## src/rtl/note_judge_pkg.sv

```systemverilog
// Shared definitions for the hit-judgement controller and its neighbours
// (note scheduler, score display).
package note_judge_pkg;

    // Number of button lanes / bits in a note pattern
    localparam int unsigned LANES = 4;

    // Hit-window timer width; covers WINDOW_CYC up to 255
    localparam int unsigned TIMER_W = 8;

    // Default configuration, reused by the scheduler and display
    localparam int unsigned DEF_WINDOW_CYC = 16;
    localparam int unsigned DEF_SCORE_W    = 16;
    localparam int unsigned DEF_COMBO_W    = 8;
    localparam int unsigned DEF_HIT_PTS    = 10;

    // Judge FSM states
    typedef enum logic [1:0] {
        ST_IDLE    = 2'd0,
        ST_ARMED   = 2'd1,
        ST_RELEASE = 2'd2
    } state_e;

endpackage

```

## src/rtl/lane_match4.sv

```systemverilog
// Combinational chord comparator: exact match and extra-lane detection.
module lane_match4
    import note_judge_pkg::*;
(
    input  logic [LANES-1:0] pat,
    input  logic [LANES-1:0] btn,
    output logic             match,
    output logic             wrong
);

    // Exact chord equality, and any pressed lane that is not in the pattern
    always_comb begin
        match = (btn == pat);
        wrong = |(btn & ~pat);
    end

endmodule

```

## src/rtl/note_judge.sv

```systemverilog
// Hit-judgement controller: accepts one note at a time, opens a timed hit
// window, judges the button chord and keeps score / combo / max-combo.
module note_judge
    import note_judge_pkg::*;
#(
    parameter int unsigned WINDOW_CYC = DEF_WINDOW_CYC,
    parameter int unsigned SCORE_W    = DEF_SCORE_W,
    parameter int unsigned COMBO_W    = DEF_COMBO_W,
    parameter int unsigned HIT_PTS    = DEF_HIT_PTS
) (
    input  logic               clk,
    input  logic               rst_n,
    input  logic               en,
    input  logic               clr_score,
    input  logic               note_valid,
    input  logic [LANES-1:0]   note_pattern,
    output logic               note_ready,
    input  logic [LANES-1:0]   btn,
    output logic               hit,
    output logic               miss,
    output logic [SCORE_W-1:0] score,
    output logic [COMBO_W-1:0] combo,
    output logic [COMBO_W-1:0] max_combo,
    output logic               busy
);

    state_e               state_q, state_d;
    logic [LANES-1:0]     pat_q, pat_d;
    logic [TIMER_W-1:0]   timer_q, timer_d;
    logic                 hit_q, hit_d;
    logic                 miss_q, miss_d;
    logic [SCORE_W-1:0]   score_q, score_d;
    logic [COMBO_W-1:0]   combo_q, combo_d;
    logic [COMBO_W-1:0]   max_q, max_d;
    // Low until the first clock after reset release, so note_ready is 0 in reset
    logic                 live_q;

    logic                 match, wrong;
    logic [SCORE_W:0]     score_sum;
    logic [COMBO_W-1:0]   combo_inc;

    lane_match4 u_match (
        .pat   (pat_q),
        .btn   (btn),
        .match (match),
        .wrong (wrong)
    );

    assign note_ready = live_q && en && (state_q == ST_IDLE);
    assign busy       = (state_q != ST_IDLE);
    assign hit        = hit_q;
    assign miss       = miss_q;
    assign score      = score_q;
    assign combo      = combo_q;
    assign max_combo  = max_q;

    // Next-state, judgement and counter update logic
    always_comb begin
        state_d   = state_q;
        pat_d     = pat_q;
        timer_d   = timer_q;
        hit_d     = 1'b0;
        miss_d    = 1'b0;
        score_d   = score_q;
        combo_d   = combo_q;
        max_d     = max_q;
        score_sum = {1'b0, score_q} + (SCORE_W + 1)'(HIT_PTS);
        combo_inc = (&combo_q) ? combo_q : combo_q + COMBO_W'(1);

        if (!en) begin
            state_d = ST_IDLE;
        end else begin
            case (state_q)
                ST_IDLE: begin
                    if (note_valid && note_ready) begin
                        pat_d   = note_pattern;
                        timer_d = TIMER_W'(WINDOW_CYC - 1);
                        if (note_pattern != '0) state_d = ST_ARMED;
                    end
                end
                ST_ARMED: begin
                    if (wrong) begin
                        miss_d  = 1'b1;
                        combo_d = '0;
                        state_d = ST_RELEASE;
                    end else if (match) begin
                        hit_d   = 1'b1;
                        score_d = score_sum[SCORE_W] ? '1 : score_sum[SCORE_W-1:0];
                        combo_d = combo_inc;
                        max_d   = (combo_inc > max_q) ? combo_inc : max_q;
                        state_d = (btn == '0) ? ST_IDLE : ST_RELEASE;
                    end else if (timer_q == '0) begin
                        miss_d  = 1'b1;
                        combo_d = '0;
                        state_d = ST_RELEASE;
                    end else begin
                        timer_d = timer_q - TIMER_W'(1);
                    end
                end
                ST_RELEASE: begin
                    if (btn == '0) state_d = ST_IDLE;
                end
                default: state_d = ST_IDLE;
            endcase
        end

        // Clear wins over a same-edge hit update; the hit pulse itself survives
        if (clr_score) begin
            score_d = '0;
            combo_d = '0;
            max_d   = '0;
        end
    end

    // State and output registers
    always_ff @(posedge clk or negedge rst_n) begin
        if (!rst_n) begin
            state_q <= ST_IDLE;
            pat_q   <= '0;
            timer_q <= '0;
            hit_q   <= 1'b0;
            miss_q  <= 1'b0;
            score_q <= '0;
            combo_q <= '0;
            max_q   <= '0;
            live_q  <= 1'b0;
        end else begin
            state_q <= state_d;
            pat_q   <= pat_d;
            timer_q <= timer_d;
            hit_q   <= hit_d;
            miss_q  <= miss_d;
            score_q <= score_d;
            combo_q <= combo_d;
            max_q   <= max_d;
            live_q  <= 1'b1;
        end
    end

endmodule

```

## config.mk

```make
export PLATFORM = asap7
export DESIGN_NAME = note_judge
export DESIGN_NICKNAME = d
export VERILOG_FILES = /design/src/rtl/note_judge_pkg.sv /design/src/rtl/lane_match4.sv /design/src/rtl/note_judge.sv
export SDC_FILE = /design/constraint.sdc
export NUM_CORES = 1
export LEC_CHECK = 0
export BUFFER_PORTS_ARGS = -buffer_cell BUFx2_ASAP7_75t_R
export CAP_MARGIN = 10
export CORE_MARGIN = 0.75
export CORE_UTILIZATION = 53
export CORNER = WC
export DETAILED_ROUTE_END_ITERATION = 8
export GPL_TIMING_DRIVEN = 0
export PLACE_DENSITY = 0.79
export SLEW_MARGIN = 30
export SYNTH_ARGS = -nofsm -noshare
export SYNTH_HDL_FRONTEND = slang
export SYNTH_HIERARCHICAL = 1
export SYNTH_MINIMUM_KEEP_SIZE = 0
export SYNTH_SLANG_ARGS = --single-unit
```

## constraint.sdc

```tcl
# times in ps, capacitances in fF
create_clock -name clk -period 690 [get_ports clk]
set_clock_uncertainty 15 [all_clocks]
set_input_delay 138 -clock clk [delete_from_list [all_inputs] [get_ports clk]]
set_output_delay 138 -clock clk [all_outputs]
set_load 1 [all_outputs]
```

======== After elaboration in Yosys (flattened, before gate mapping) ========
Index checks and enable logic that the tools add are counted.
word-level totals
  register bits ........................... 49
  input bits .............................. 13
  output and inout port bits .............. 36
  logic and storage cells ................. 91
cells by class
  add/subtract/negate cells ............... 3
  $lt $le $gt $ge ......................... 1
  eq/ne operators ......................... 12
  muxes and demuxes ....................... 42
  bitwise gates (word level) .............. 2
  reduce and logical (&&, ||, !) cells .... 22
operator list
  cell                     count
  $mux W8                  17
  $mux W16                 6
  $add A16 B4 Y17 const B  1
  $mux W2                  8
  $pmux W8 S2              1
  $reduce_bool A2 Y1       6
  $mux W1                  9
  $add A8 B1 Y8 const B    1
  $gt A8 B8 Y1             1
  $logic_not A8 Y1         1
  $ne A2 B2 Y1 const B     4
  $reduce_and A4 Y1        2
  $reduce_and A8 Y1        1
  $reduce_bool A4 Y1       2
  $sub A8 B1 Y8 const B    1
  $ne A3 B2 Y1 const B     2
  $pmux W2 S3              1
  $reduce_and A3 Y1        2
  $reduce_and A6 Y1        1
  $ne A5 B4 Y1 const B     1
  $reduce_and A5 Y1        1
  $and A4 B4 Y4            1
  $eq A4 B4 Y1             1
  $logic_not A4 Y1         1
  other kinds (8)          10

======== Depth between registers and ports, before layout ========
Gate-level depths: netlist (run 1).
  depth after elaboration ................. 9
  gate-level depth with buffers ........... 13
  mapped depth without buffers ............ 10

======== Modules after synthesis ========
The synthesis (run 1) kept the hierarchy.
modules (own cells, without submodules)
  module       times used  cells each  area each (um^2)  sequential area each (um^2)
  note_judge   1           330         45.417            18.575
  lane_match4  1           10          1.239             0.000

======== Worst setup path after synthesis (run 1) ========
OpenSTA, ideal clock, no wires.
  path kind ............................... input port to flip-flop
  start ................................... input port btn[0]
  end ..................................... register score_q[10], in the netlist score[10]
  library setup time ...................... 39.0 ps
  data arrival time ....................... 619.9 ps
  required time ........................... 636.0 ps
  slack ................................... 16.1 ps
  stages .................................. 12
  path buffers ............................ 3
  cells stage by stage .................... XOR2x1 -> AO221x1 -> NOR3x2 -> INVx1 -> OR3x1 -> OR2x2 -> BUFx2 -> OR3x1 -> OR2x2 -> BUFx2 -> BUFx3 -> OAI21x1
on the way
  elaborated cells between the ends (all ways) .. 6
  those cells by class .................... 2 x eq/ne; 1 x bitwise; 3 x reduce/logical
RTL lines
  element                       RTL line           RTL
  start: declaration            note_judge.sv:18   input logic [LANES-1:0] btn,
  $eq A4 B4 Y1                  lane_match4.sv:13  match = (btn == pat);
  net match                     note_judge.sv:38   logic match, wrong;
  $reduce_bool A2 Y1 (no line)  -
  $reduce_and A4 Y1 (no line)   -
  end signal: assignment        note_judge.sv:133  score_q <= score_d;
  end: declaration              note_judge.sv:32   logic [SCORE_W-1:0] score_q, score_d;
The timed path passes the listed nets, and every way through them passes these cells.
A chain may end at the register's enable or synchronous reset.

======== Final worst setup path (run 1) ========
  start ................................... register pat_q[0]
  end ..................................... register score_q[9], in the netlist score[9]
on the way
  elaborated cells between the ends (all ways) .. 7
  those cells by class .................... 2 x eq/ne; 2 x bitwise; 3 x reduce/logical
RTL lines
  element                       RTL line           RTL
  start: declaration            note_judge.sv:28   logic [LANES-1:0] pat_q, pat_d;
  start signal: assignment      note_judge.sv:129  pat_q <= pat_d;
  $eq A4 B4 Y1                  lane_match4.sv:13
  net match                     note_judge.sv:38
  $reduce_bool A2 Y1 (no line)  -
  $reduce_and A4 Y1 (no line)   -
The timed path passes the listed nets, and every way through them passes these cells.

==> results of run 1 <==
-- state kept, by name, summed over array words and instances (netlist names) --
register and cells:
timer_q 8, combo 8, max_combo 8, live_q 1
miss 1, score 16, hit 1, pat_q 4
state_q 2
-- stage by stage --
step	total power [mW]	hold WS [ps]	util (%)	worst slack (ps)	cell area [um^2]
after global placement	0.0649	68.7	63.2	-56.0	54.2
after floorplan	0.0608	64.9	-	16.1	48.8
after detailed placement	0.0660	70.3	63.7	-59.1	54.7
after CTS	0.0973	16.6	64.7	13.7	55.4
after global routing	0.101	9.80	64.6	15.6	55.4
final	0.0966	19.7	64.6	38.1	55.4
-- worst paths after layout --
path | end | cells past startpoint | start
max | score[9] | 11 | pat_q[0]
min | timer_q[6] | 1 | rst_n
max reg2reg | score[9] | 11 | pat_q[0]
min reg2reg | score[0] | 1 | score[0]
max in group asynchronous | combo[3] | 3 | rst_n
min in group clk | miss | 2 | en
-- routing by layer --
layer,vias up,global-route usage [%]
M1,1309,-
M2,1919,20.1
M3,163,18.6
M4,33,2.11
M5,0,2.44
M6,0,0
M7,-,0
-- kinds of logic after synthesis --
logic type | count (synthesis)
other cells | 1
xor+xnor | 19
flops | 49
simple gates | 106
compound gates | 91
buf+inv | 72
fa+ha+maj | 2
-- power by group --
| part | internal [mW] | total [mW] | leakage (nW) | switching (mW) |
|---|---|---|---|---|
| clock network | 0.00846 | 0.0319 | 9.79 | 0.0234 |
| registers | 0.0432 | 0.0452 | 96.4 | 0.00194 |
| logic | 0.00762 | 0.0195 | 570 | 0.0114 |
-- layout make-up --
cell class	instances	share of cell area, %
Clock inverter	3	0.922
Clock buffer	5	0.658
Multi-Input combinational cell	218	43.0
Inverter	55	4.34
Sequential cell	49	33.5
Tap cell	68	3.58
Timing Repair Buffer	49	7.00
Tie cell	50	3.95
Buffer	15	2.98
-- cells in the mapped netlist, types with 6 or more instances --
cell type    number
NOR2x1           13
BUFx6f            6
OAI22x1           7
AND4x1            6
OR4x1             6
OAI21x1          22
AO21x1           20
DFFASRHQNx1      49
BUFx2             6
OR2x2            13
AOI21x1           6
AND2x2            6
NAND2x1          11
OR3x1            21
XNOR2x2          14
INVx1            55
OA21x2           19
AND3x1           17
-- worst max-delay path, cell delays in order (launching register included) --
cell and delay [ps]:
DFFASRHQNx1 96, INVx1 27, XOR2x1 41, AO221x1 59
NOR3x2 25, INVx1 23, OR3x1 63, OR2x2 44
BUFx2 51, OR3x1 61, OR2x2 87, OAI21x1 25
-- what timing repair did --
item                                    CTS  global route
hold endpoints to repair                  0             0
endpoints found under the setup margin   10            14
pin swaps                                 0             0
-- layout by cell type (no fill, tap or decap), drive strengths merged --
cell type / instances
BUF: 69
CKINVDC: 1
AO21: 21
AND3: 17
NOR3: 2
OR2: 14
OAI22: 7
OA33: 1
TIEHI: 50
NOR2: 13
NAND2: 12
MAJ: 2
OA211: 5
AND5: 2
XOR2: 5
OA22: 1
NAND3: 1
DFFASRHQN: 49
XNOR2: 14
INV: 57
AND2: 6
AO221: 3
AOI21: 6
OAI21: 22
OA21: 19
OR4: 7
OR5: 4
AND4: 7
AO32: 1
OR3: 21
AOI211: 5
==> reports/qor.csv, run 1 <==
metric,value,unit
status,"complete, no violations",
clock net sink count,49,
RSZ-0062 raised after global routing,no,
H-tree depth,2,
Synth cell types,40,
Post-Synthesis Cells,340,
period utilisation layout,94.5,%
Peak Freq,1530,MHz
XOR/XNOR Fraction of Synth Area,6.56,%
post-route antenna net violation count,0,
nets@finish,456,
"Slew Viols, Final",0,
Yosys warning total,33,
critical path type,flop to flop,
Initial Utilization,54.4,%
Critical Path AT,695,ps
post-synthesis instance area,46.7,um^2
Chip Width,10.9,um
Avg Inst Size Synth,0.137,um^2
Hold Path Class,input port to asynchronous set/reset pin,
largest family of logic cells by synthesized area,compound AO/OA/AOI/OAI gates,
post-synthesis sequential area ratio,39.8,%
Vias per Instance,6.69,
post-CTS sizing,0,
Worst-Skew Late Latency,90,ps
Max Root-Sink Buffers,2,
Root Buffer,BUFx2,
drc violations,0,
Num CTS Buffers,5,
wire length on M3,435,um
Sequential Area,18.6,um^2
max layer used,M5,
crit path max fanout,14,
leakage power total,677,nW
routability cong.,0.565,
adder-cell share of the synthesized area,0.563,%
"FFs w/ async S/R, synth",100,%
max_cap viols,0,
"Hold Vio Cnt, Final",0,
initial drt markers,75,
Sum Neg Setup Slack,0,ps
Multi-input gate area,23.8,um^2
CTS tree,built,
first-pass GRT wire length,1430,um
Final min period,652,ps
M4 WL,60,um
leading area contributor after synthesis,DFFASRHQNx1,
CP endpoint kind,flop,
CP Launch Type,flop,
Setup Buffers After CTS,0,
Compound-Gate Fraction of Synth Area,22.2,%
VDD IR max,0.805,mV
vias in the first global route,3134,
largest net degree at the start of global routing,19,
average routed wire per standard cell,1.65,um
simple-gate share of the synthesized area,21.7,%
number of diodes,0,
Least-Margin Pin Slew,146,ps
final WL,845,um
leading cell types by total area after synthesis,"DFFASRHQNx1 (40%), OAI21x1 (5.5%), INVx1 (5.2%)",
area grow syn2layout,18.7,%
Post-CTS Hold Fix Bufs,0,
share of cells above drive strength 1,32.2,%
Core Region,85.8,um^2
area fraction of the dominant cell type after synthesis,39.8,%
Main synth FF type,DFFASRHQNx1,
DP HPWL,648,um
Yosys reg bits,49,
Die Y-Extent,10.9,um
Routed M2 length,326,um
Slew headroom,54.4,%
die area,118,um^2
"non-filler cells, final",512,
port buffer count,47,
Pwr Density,1740,mW/mm^2
number of fill cells,482,
CP required,733,ps
Total Routing Usage GR,8.91,%
Overflow after GRT,0,
Clock transition at path regs,74,ps
number of setup violations in the final report,0,
total I/O pin count,49,
slack of the worst reg-to-reg path,38,ps
DR vias,3424,
site row count,34,
drt first pass iters,3,
placed cells,506,
Power figures use the tool's default switching activity.
==> run 2, diff against run 1 <==
--- a/config.mk
+++ b/config.mk
@@ -8,11 +8,12 @@
 export BUFFER_PORTS_ARGS = -buffer_cell BUFx2_ASAP7_75t_R
 export CAP_MARGIN = 10
 export CORE_MARGIN = 0.75
-export CORE_UTILIZATION = 53
+export CORE_UTILIZATION = 54
 export CORNER = WC
+export CTS_BUF_LIST = BUFx8_ASAP7_75t_R
 export DETAILED_ROUTE_END_ITERATION = 8
 export GPL_TIMING_DRIVEN = 0
-export PLACE_DENSITY = 0.79
+export PLACE_DENSITY = 0.8
 export SLEW_MARGIN = 30
 export SYNTH_ARGS = -nofsm -noshare
 export SYNTH_HDL_FRONTEND = slang
==> run 2 against run 1 <==
Total power increased by 13%. Register-to-register slack improved by 3 ps. Clock power rose by 38%. Critical path depth is 1 higher. Design area is 0.79% higher. Flip-flop and latch count stayed put. Global-route usage decreased by 0.054 points. Sequential power about the same. First-iteration DRC count increased by 51%. Die area fell by 1.6%. Via count decreased by 0.47%. Combinational power barely moved. Critical path type unchanged. Largest power group unchanged.
==> reports/qor.csv, run 2 (synthesized netlist as in run 1, its figures left out) <==
metric,value,unit
status,"complete, no violations",
Core Region,85.3,um^2
Chip Width,10.8,um
crit path max fanout,10,
leakage power total,693,nW
CP peak stage delay,83,ps
area grow syn2layout,19.6,%
"most common cell after layout, fill and taps aside",INVx1,
CP endpoint kind,flop,
max_cap viols,0,
Num CTS Buffers,5,
Clk network pwr share,40.5,%
Root Buffer,BUFx8,
die area,117,um^2
Max Root-Sink Buffers,2,
site row count,34,
CTS tree,built,
CP required,712,ps
"CP delay by family, top",simple AND/OR/NAND/NOR gates,
Initial Utilization,54.7,%
initial drt markers,113,
first-pass GRT wire length,1340,um
Overflow after GRT,0,
Critical Path AT,671,ps
most frequent cells in the layout,"INVx1 (55), BUFx2 (51), TIEHIx1 (50), DFFASRHQNx1 (49), OAI21x1 (22)",
Final WS setup,41.0,ps
nets@finish,457,
largest net degree at the start of global routing,22,
grt peak-use layer,M2,
Clock transition at path regs,27,ps
P_sw,36.0,uW
Vias per Instance,6.64,
Placed Area,54.7,um^2
cell-internal power,72.3,uW
global routing usage on M3,19.0,%
M4 Usage GRT,1.96,%
Least-Margin Pin Slew,133,ps
final WL,808,um
drt first pass iters,4,
"Hold Vio Cnt, Final",0,
Post-CTS Hold Fix Bufs,0,
routability cong.,0.560,
post-route antenna net violation count,0,
share of cells above drive strength 1,32.4,%
RSZ-0062 raised after global routing,no,
vias in the first global route,3095,
Peak Freq,1540,MHz
H-tree depth,2,
number of setup violations in the final report,0,
Pwr Density,1950,mW/mm^2
CP Launch Type,flop,
VDD IR max,0.882,mV
critical path buffer and inverter count,4,
number of fill cells,440,
DR vias,3408,
Sw Share,33.0,%
GRT M2 Usage,19.6,%
Comb pwr share,17.9,%
"Slew Viols, Final",0,
Slew headroom,58.5,%
"worst slack, placed",-58.8,ps
drc violations,0,
Hold Path Class,input port to asynchronous set/reset pin,
"Critical Path, Cell by Cell","INVx1, XOR2x1, AO221x1, NOR3x2, INVx1, OR3x1, OR2x2, OR3x1, OR2x2, BUFx2, BUFx6f, OAI21x1",
Die Y-Extent,10.8,um
number of diodes,0,
average routed wire per standard cell,1.58,um
clock net sink count,49,
max reg flops,16,
Sequential Power Share,41.7,%
Worst path slowest cell,DFFASRHQNx1,
critical path type,flop to flop,
DP HPWL,638,um
Worst-Skew Late Latency,70,ps
port buffer count,47,
period utilisation layout,94.1,%
Final min period,649,ps
total I/O pin count,49,
final instance area,55.8,um^2
Total Routing Usage GR,8.85,%
[run 2: layout make-up]
class	instances	area [um^2]	share of cell area, %
multi-input cells	218	23.8	42.7
flip-flops and latches	49	18.6	33.3
repair buffers	49	3.91	7.00
inverters	55	2.41	4.31
tie cells	50	2.19	3.92
well taps	68	1.98	3.55
plain buffers	16	1.79	3.21
clock buffers	5	0.875	1.57
clock inverters	3	0.262	0.470
[run 2: worst paths after layout]
check / start / end / slack [ps] / cells past startpoint
worst max-delay path: pat_q[0] / score[7] / 41 / 12
worst min-delay path: rst_n / score[10] / 51 / 1
worst max register to register: pat_q[0] / score[7] / 41 / 12
worst min register to register: score[0] / score[0] / 70 / 1
max in group asynchronous: rst_n / max_combo[0] / 485 / 3
min in group clk: score[0] / score[0] / 70 / 1
[run 2: power groups by stage]
stage	clock network, mW	logic (mW)	registers (mW)
2_1_floorplan	0	0.0146	0.0463
3_3_place_gp	0	0.0184	0.0465
3_5_place_dp	0	0.0194	0.0465
4_1_cts	0.0447	0.0194	0.0454
5_1_grt	0.0466	0.0206	0.0455
6_report	0.0441	0.0195	0.0454
[run 2: metal layers]
metal | wire length, um | part of all wire, % | vias to the layer above
M4 | 62 | 7.7 | 34
M2 | 292 | 36 | 1891
M7 | 0 | 0 | -
M5 | 22 | 2.7 | 0
M1 | - | - | 1311
M6 | 0 | 0 | 0
M3 | 432 | 53 | 172
[run 2: metrics by stage]
stage               util (%)  hold slack, ps  TNS [ps]  power, mW  instances
floorplan                  -            64.9         0     0.0608        389
global placement        63.6            68.3      -540     0.0649        504
detailed placement      64.1            69.7      -577     0.0659        506
CTS                     65.5            51.8         0      0.110        514
global route            65.5            49.9         0      0.113        513
finish                  65.5            51.5         0      0.109        513
[run 2: what timing repair did]
| item | 4_1_cts | 5_1_grt |
|---|---|---|
| resized for setup | 0 | 2 |
| endpoints found under the setup margin | 0 | 10 |
| setup buffers | 0 | 0 |
==> run 3, diff against run 2 <==
--- a/config.mk
+++ b/config.mk
@@ -5,6 +5,7 @@
 export SDC_FILE = /design/constraint.sdc
 export NUM_CORES = 1
 export LEC_CHECK = 0
+export ABC_AREA = 0
 export BUFFER_PORTS_ARGS = -buffer_cell BUFx2_ASAP7_75t_R
 export CAP_MARGIN = 10
 export CORE_MARGIN = 0.75
@@ -13,7 +14,7 @@
 export CTS_BUF_LIST = BUFx8_ASAP7_75t_R
 export DETAILED_ROUTE_END_ITERATION = 8
 export GPL_TIMING_DRIVEN = 0
-export PLACE_DENSITY = 0.8
+export PLACE_DENSITY_LB_ADDON = 0.3
 export SLEW_MARGIN = 30
 export SYNTH_ARGS = -nofsm -noshare
 export SYNTH_HDL_FRONTEND = slang
==> run 3 against run 2 <==
Core utilization is 0.10 points higher. Combinational power hardly changed. Highest routed layer unchanged. Non-clock buffer count stayed put.
==> reports/qor.csv, run 3 (synthesized netlist as in run 1, its figures left out) <==
metric,value,unit
Die Y-Extent,10.8,um
final WL,790,um
"Hold Vio Cnt, Final",0,
drt first pass iters,2,
CP Launch Type,flop,
placed cells,506,
"non-filler cells, final",513,
critical path type,flop to flop,
Sum Neg Setup Slack,0,ps
period utilisation layout,95.9,%
CP endpoint kind,flop,
M4 WL,63,um
average routed wire per standard cell,1.54,um
Post-CTS Hold Fix Bufs,0,
Total Routing Usage GR,8.98,%
routability cong.,0.553,
largest net degree at the start of global routing,22,
DR vias,3384,
post-route antenna net violation count,0,
drc violations,0,
Hold Path Class,input port to asynchronous set/reset pin,
Initial Utilization,54.7,%
port buffer count,47,
Max Root-Sink Buffers,2,
initial drt markers,91,
RSZ-0062 raised after global routing,no,
Pwr Total,112,uW
"Critical Path, Cell by Cell","INVx1, XOR2x1, AO221x1, NOR3x2, INVx1, OR3x1, OR2x2, BUFx2, OR3x1, OR2x2, BUFx2, OAI21x1",
Critical Path AT,685,ps
CP peak stage delay,83,ps
Worst path slowest cell,DFFASRHQNx1,
Pwr Density,2000,mW/mm^2
DP HPWL,634,um
leakage power total,694,nW
max reg flops,16,
number of fill cells,465,
max_cap viols,0,
area grow syn2layout,19.8,%
wire length on M3,421,um
Routed M2 length,284,um
Num CTS Buffers,5,
Overflow after GRT,0,
most frequent cells in the layout,"INVx1 (55), BUFx2 (52), TIEHIx1 (50), DFFASRHQNx1 (49), OAI21x1 (22)",
Setup Buffers After CTS,0,
"Slew Viols, Final",0,
r2r worst-path depth,12,
clock net sink count,49,
Multi-input gate area,23.8,um^2
number of diodes,0,
Clock transition at path regs,30,ps
site row count,34,
die area,117,um^2
Root Buffer,BUFx8,
total I/O pin count,49,
Core Region,85.3,um^2
status,"complete, no violations",
nets@finish,457,
VDD IR max,1.15,mV
post-CTS sizing,0,
Peak Freq,1510,MHz
CTS tree,built,
Chip Width,10.8,um
CP startpoint,pat_q[0],
Sequential Area,18.6,um^2
Worst-Skew Late Latency,71,ps
share of cells above drive strength 1,32.4,%
crit path max fanout,14,
first-pass GRT wire length,1360,um
vias in the first global route,3202,
Slew headroom,55.3,%
Vias per Instance,6.60,
number of setup violations in the final report,0,
Final min period,661,ps
H-tree depth,2,
"most common cell after layout, fill and taps aside",INVx1,
CP required,714,ps
R2R Path Start,pat_q[0],
Least-Margin Pin Slew,143,ps
[run 3: layout make-up]
type | count | area share [%]
Multi-Input combinational cell | 218 | 42.6
Buffer | 16 | 3.08
Tap cell | 68 | 3.55
Tie cell | 50 | 3.91
Sequential cell | 49 | 33.2
Timing Repair Buffer | 49 | 7.09
Inverter | 55 | 4.30
Clock buffer | 5 | 1.56
Clock inverter | 3 | 0.652
[run 3: per-stage QoR]
stage / utilization [%] / hold WS [ps] / worst slack [ps] / area, um^2
4_1_cts: 65.7 / 46.3 / 5.86 / 56.0
3_5_place_dp: 64.2 / 68.7 / -56.6 / 54.7
3_3_place_gp: 63.6 / 68.4 / -53.2 / 54.2
6_report: 65.6 / 45.9 / 28.6 / 55.9
2_1_floorplan: - / 64.9 / 16.1 / 48.8
5_1_grt: 65.6 / 44.7 / 11.6 / 55.9
[run 3: final timing paths]
| check | end | slack [ps] |
|---|---|---|
| setup / recovery | score[9] | 29 |
| hold / removal | timer_q[2] | 46 |
| setup reg to reg | score[9] | 29 |
| hold reg to reg | timer_q[7] | 70 |
| max in group asynchronous | combo[3] | 508 |
| min in group clk | timer_q[7] | 70 |
[run 3: power breakdown]
part	internal (mW)	switching [mW]	leakage (nW)
Clock	0.0222	0.0250	23.2
Combinational	0.00769	0.0112	574
Sequential	0.0434	0.00185	96.4
[run 3: layer usage]
metal / vias up / part of all wire [%] / global-route usage [%]
M7: - / 0 / 0
M6: 0 / 0 / 0
M5: 0 / 2.5 / 1.93
M4: 30 / 8.0 / 2.25
M3: 174 / 53 / 19.5
M2: 1870 / 36 / 19.9
M1: 1310 / - / -
[run 3: worst max-delay path: cells and delay by family (launching register included)]
| family | cells | cell delay (ps) |
|---|---|---|
| AND/OR/NAND/NOR | 5 | 229 |
| buffers and inverters | 4 | 173 |
| AO/OA/AOI/OAI | 2 | 84 |
| flip-flops | 1 | 83 |
| XOR/XNOR | 1 | 41 |
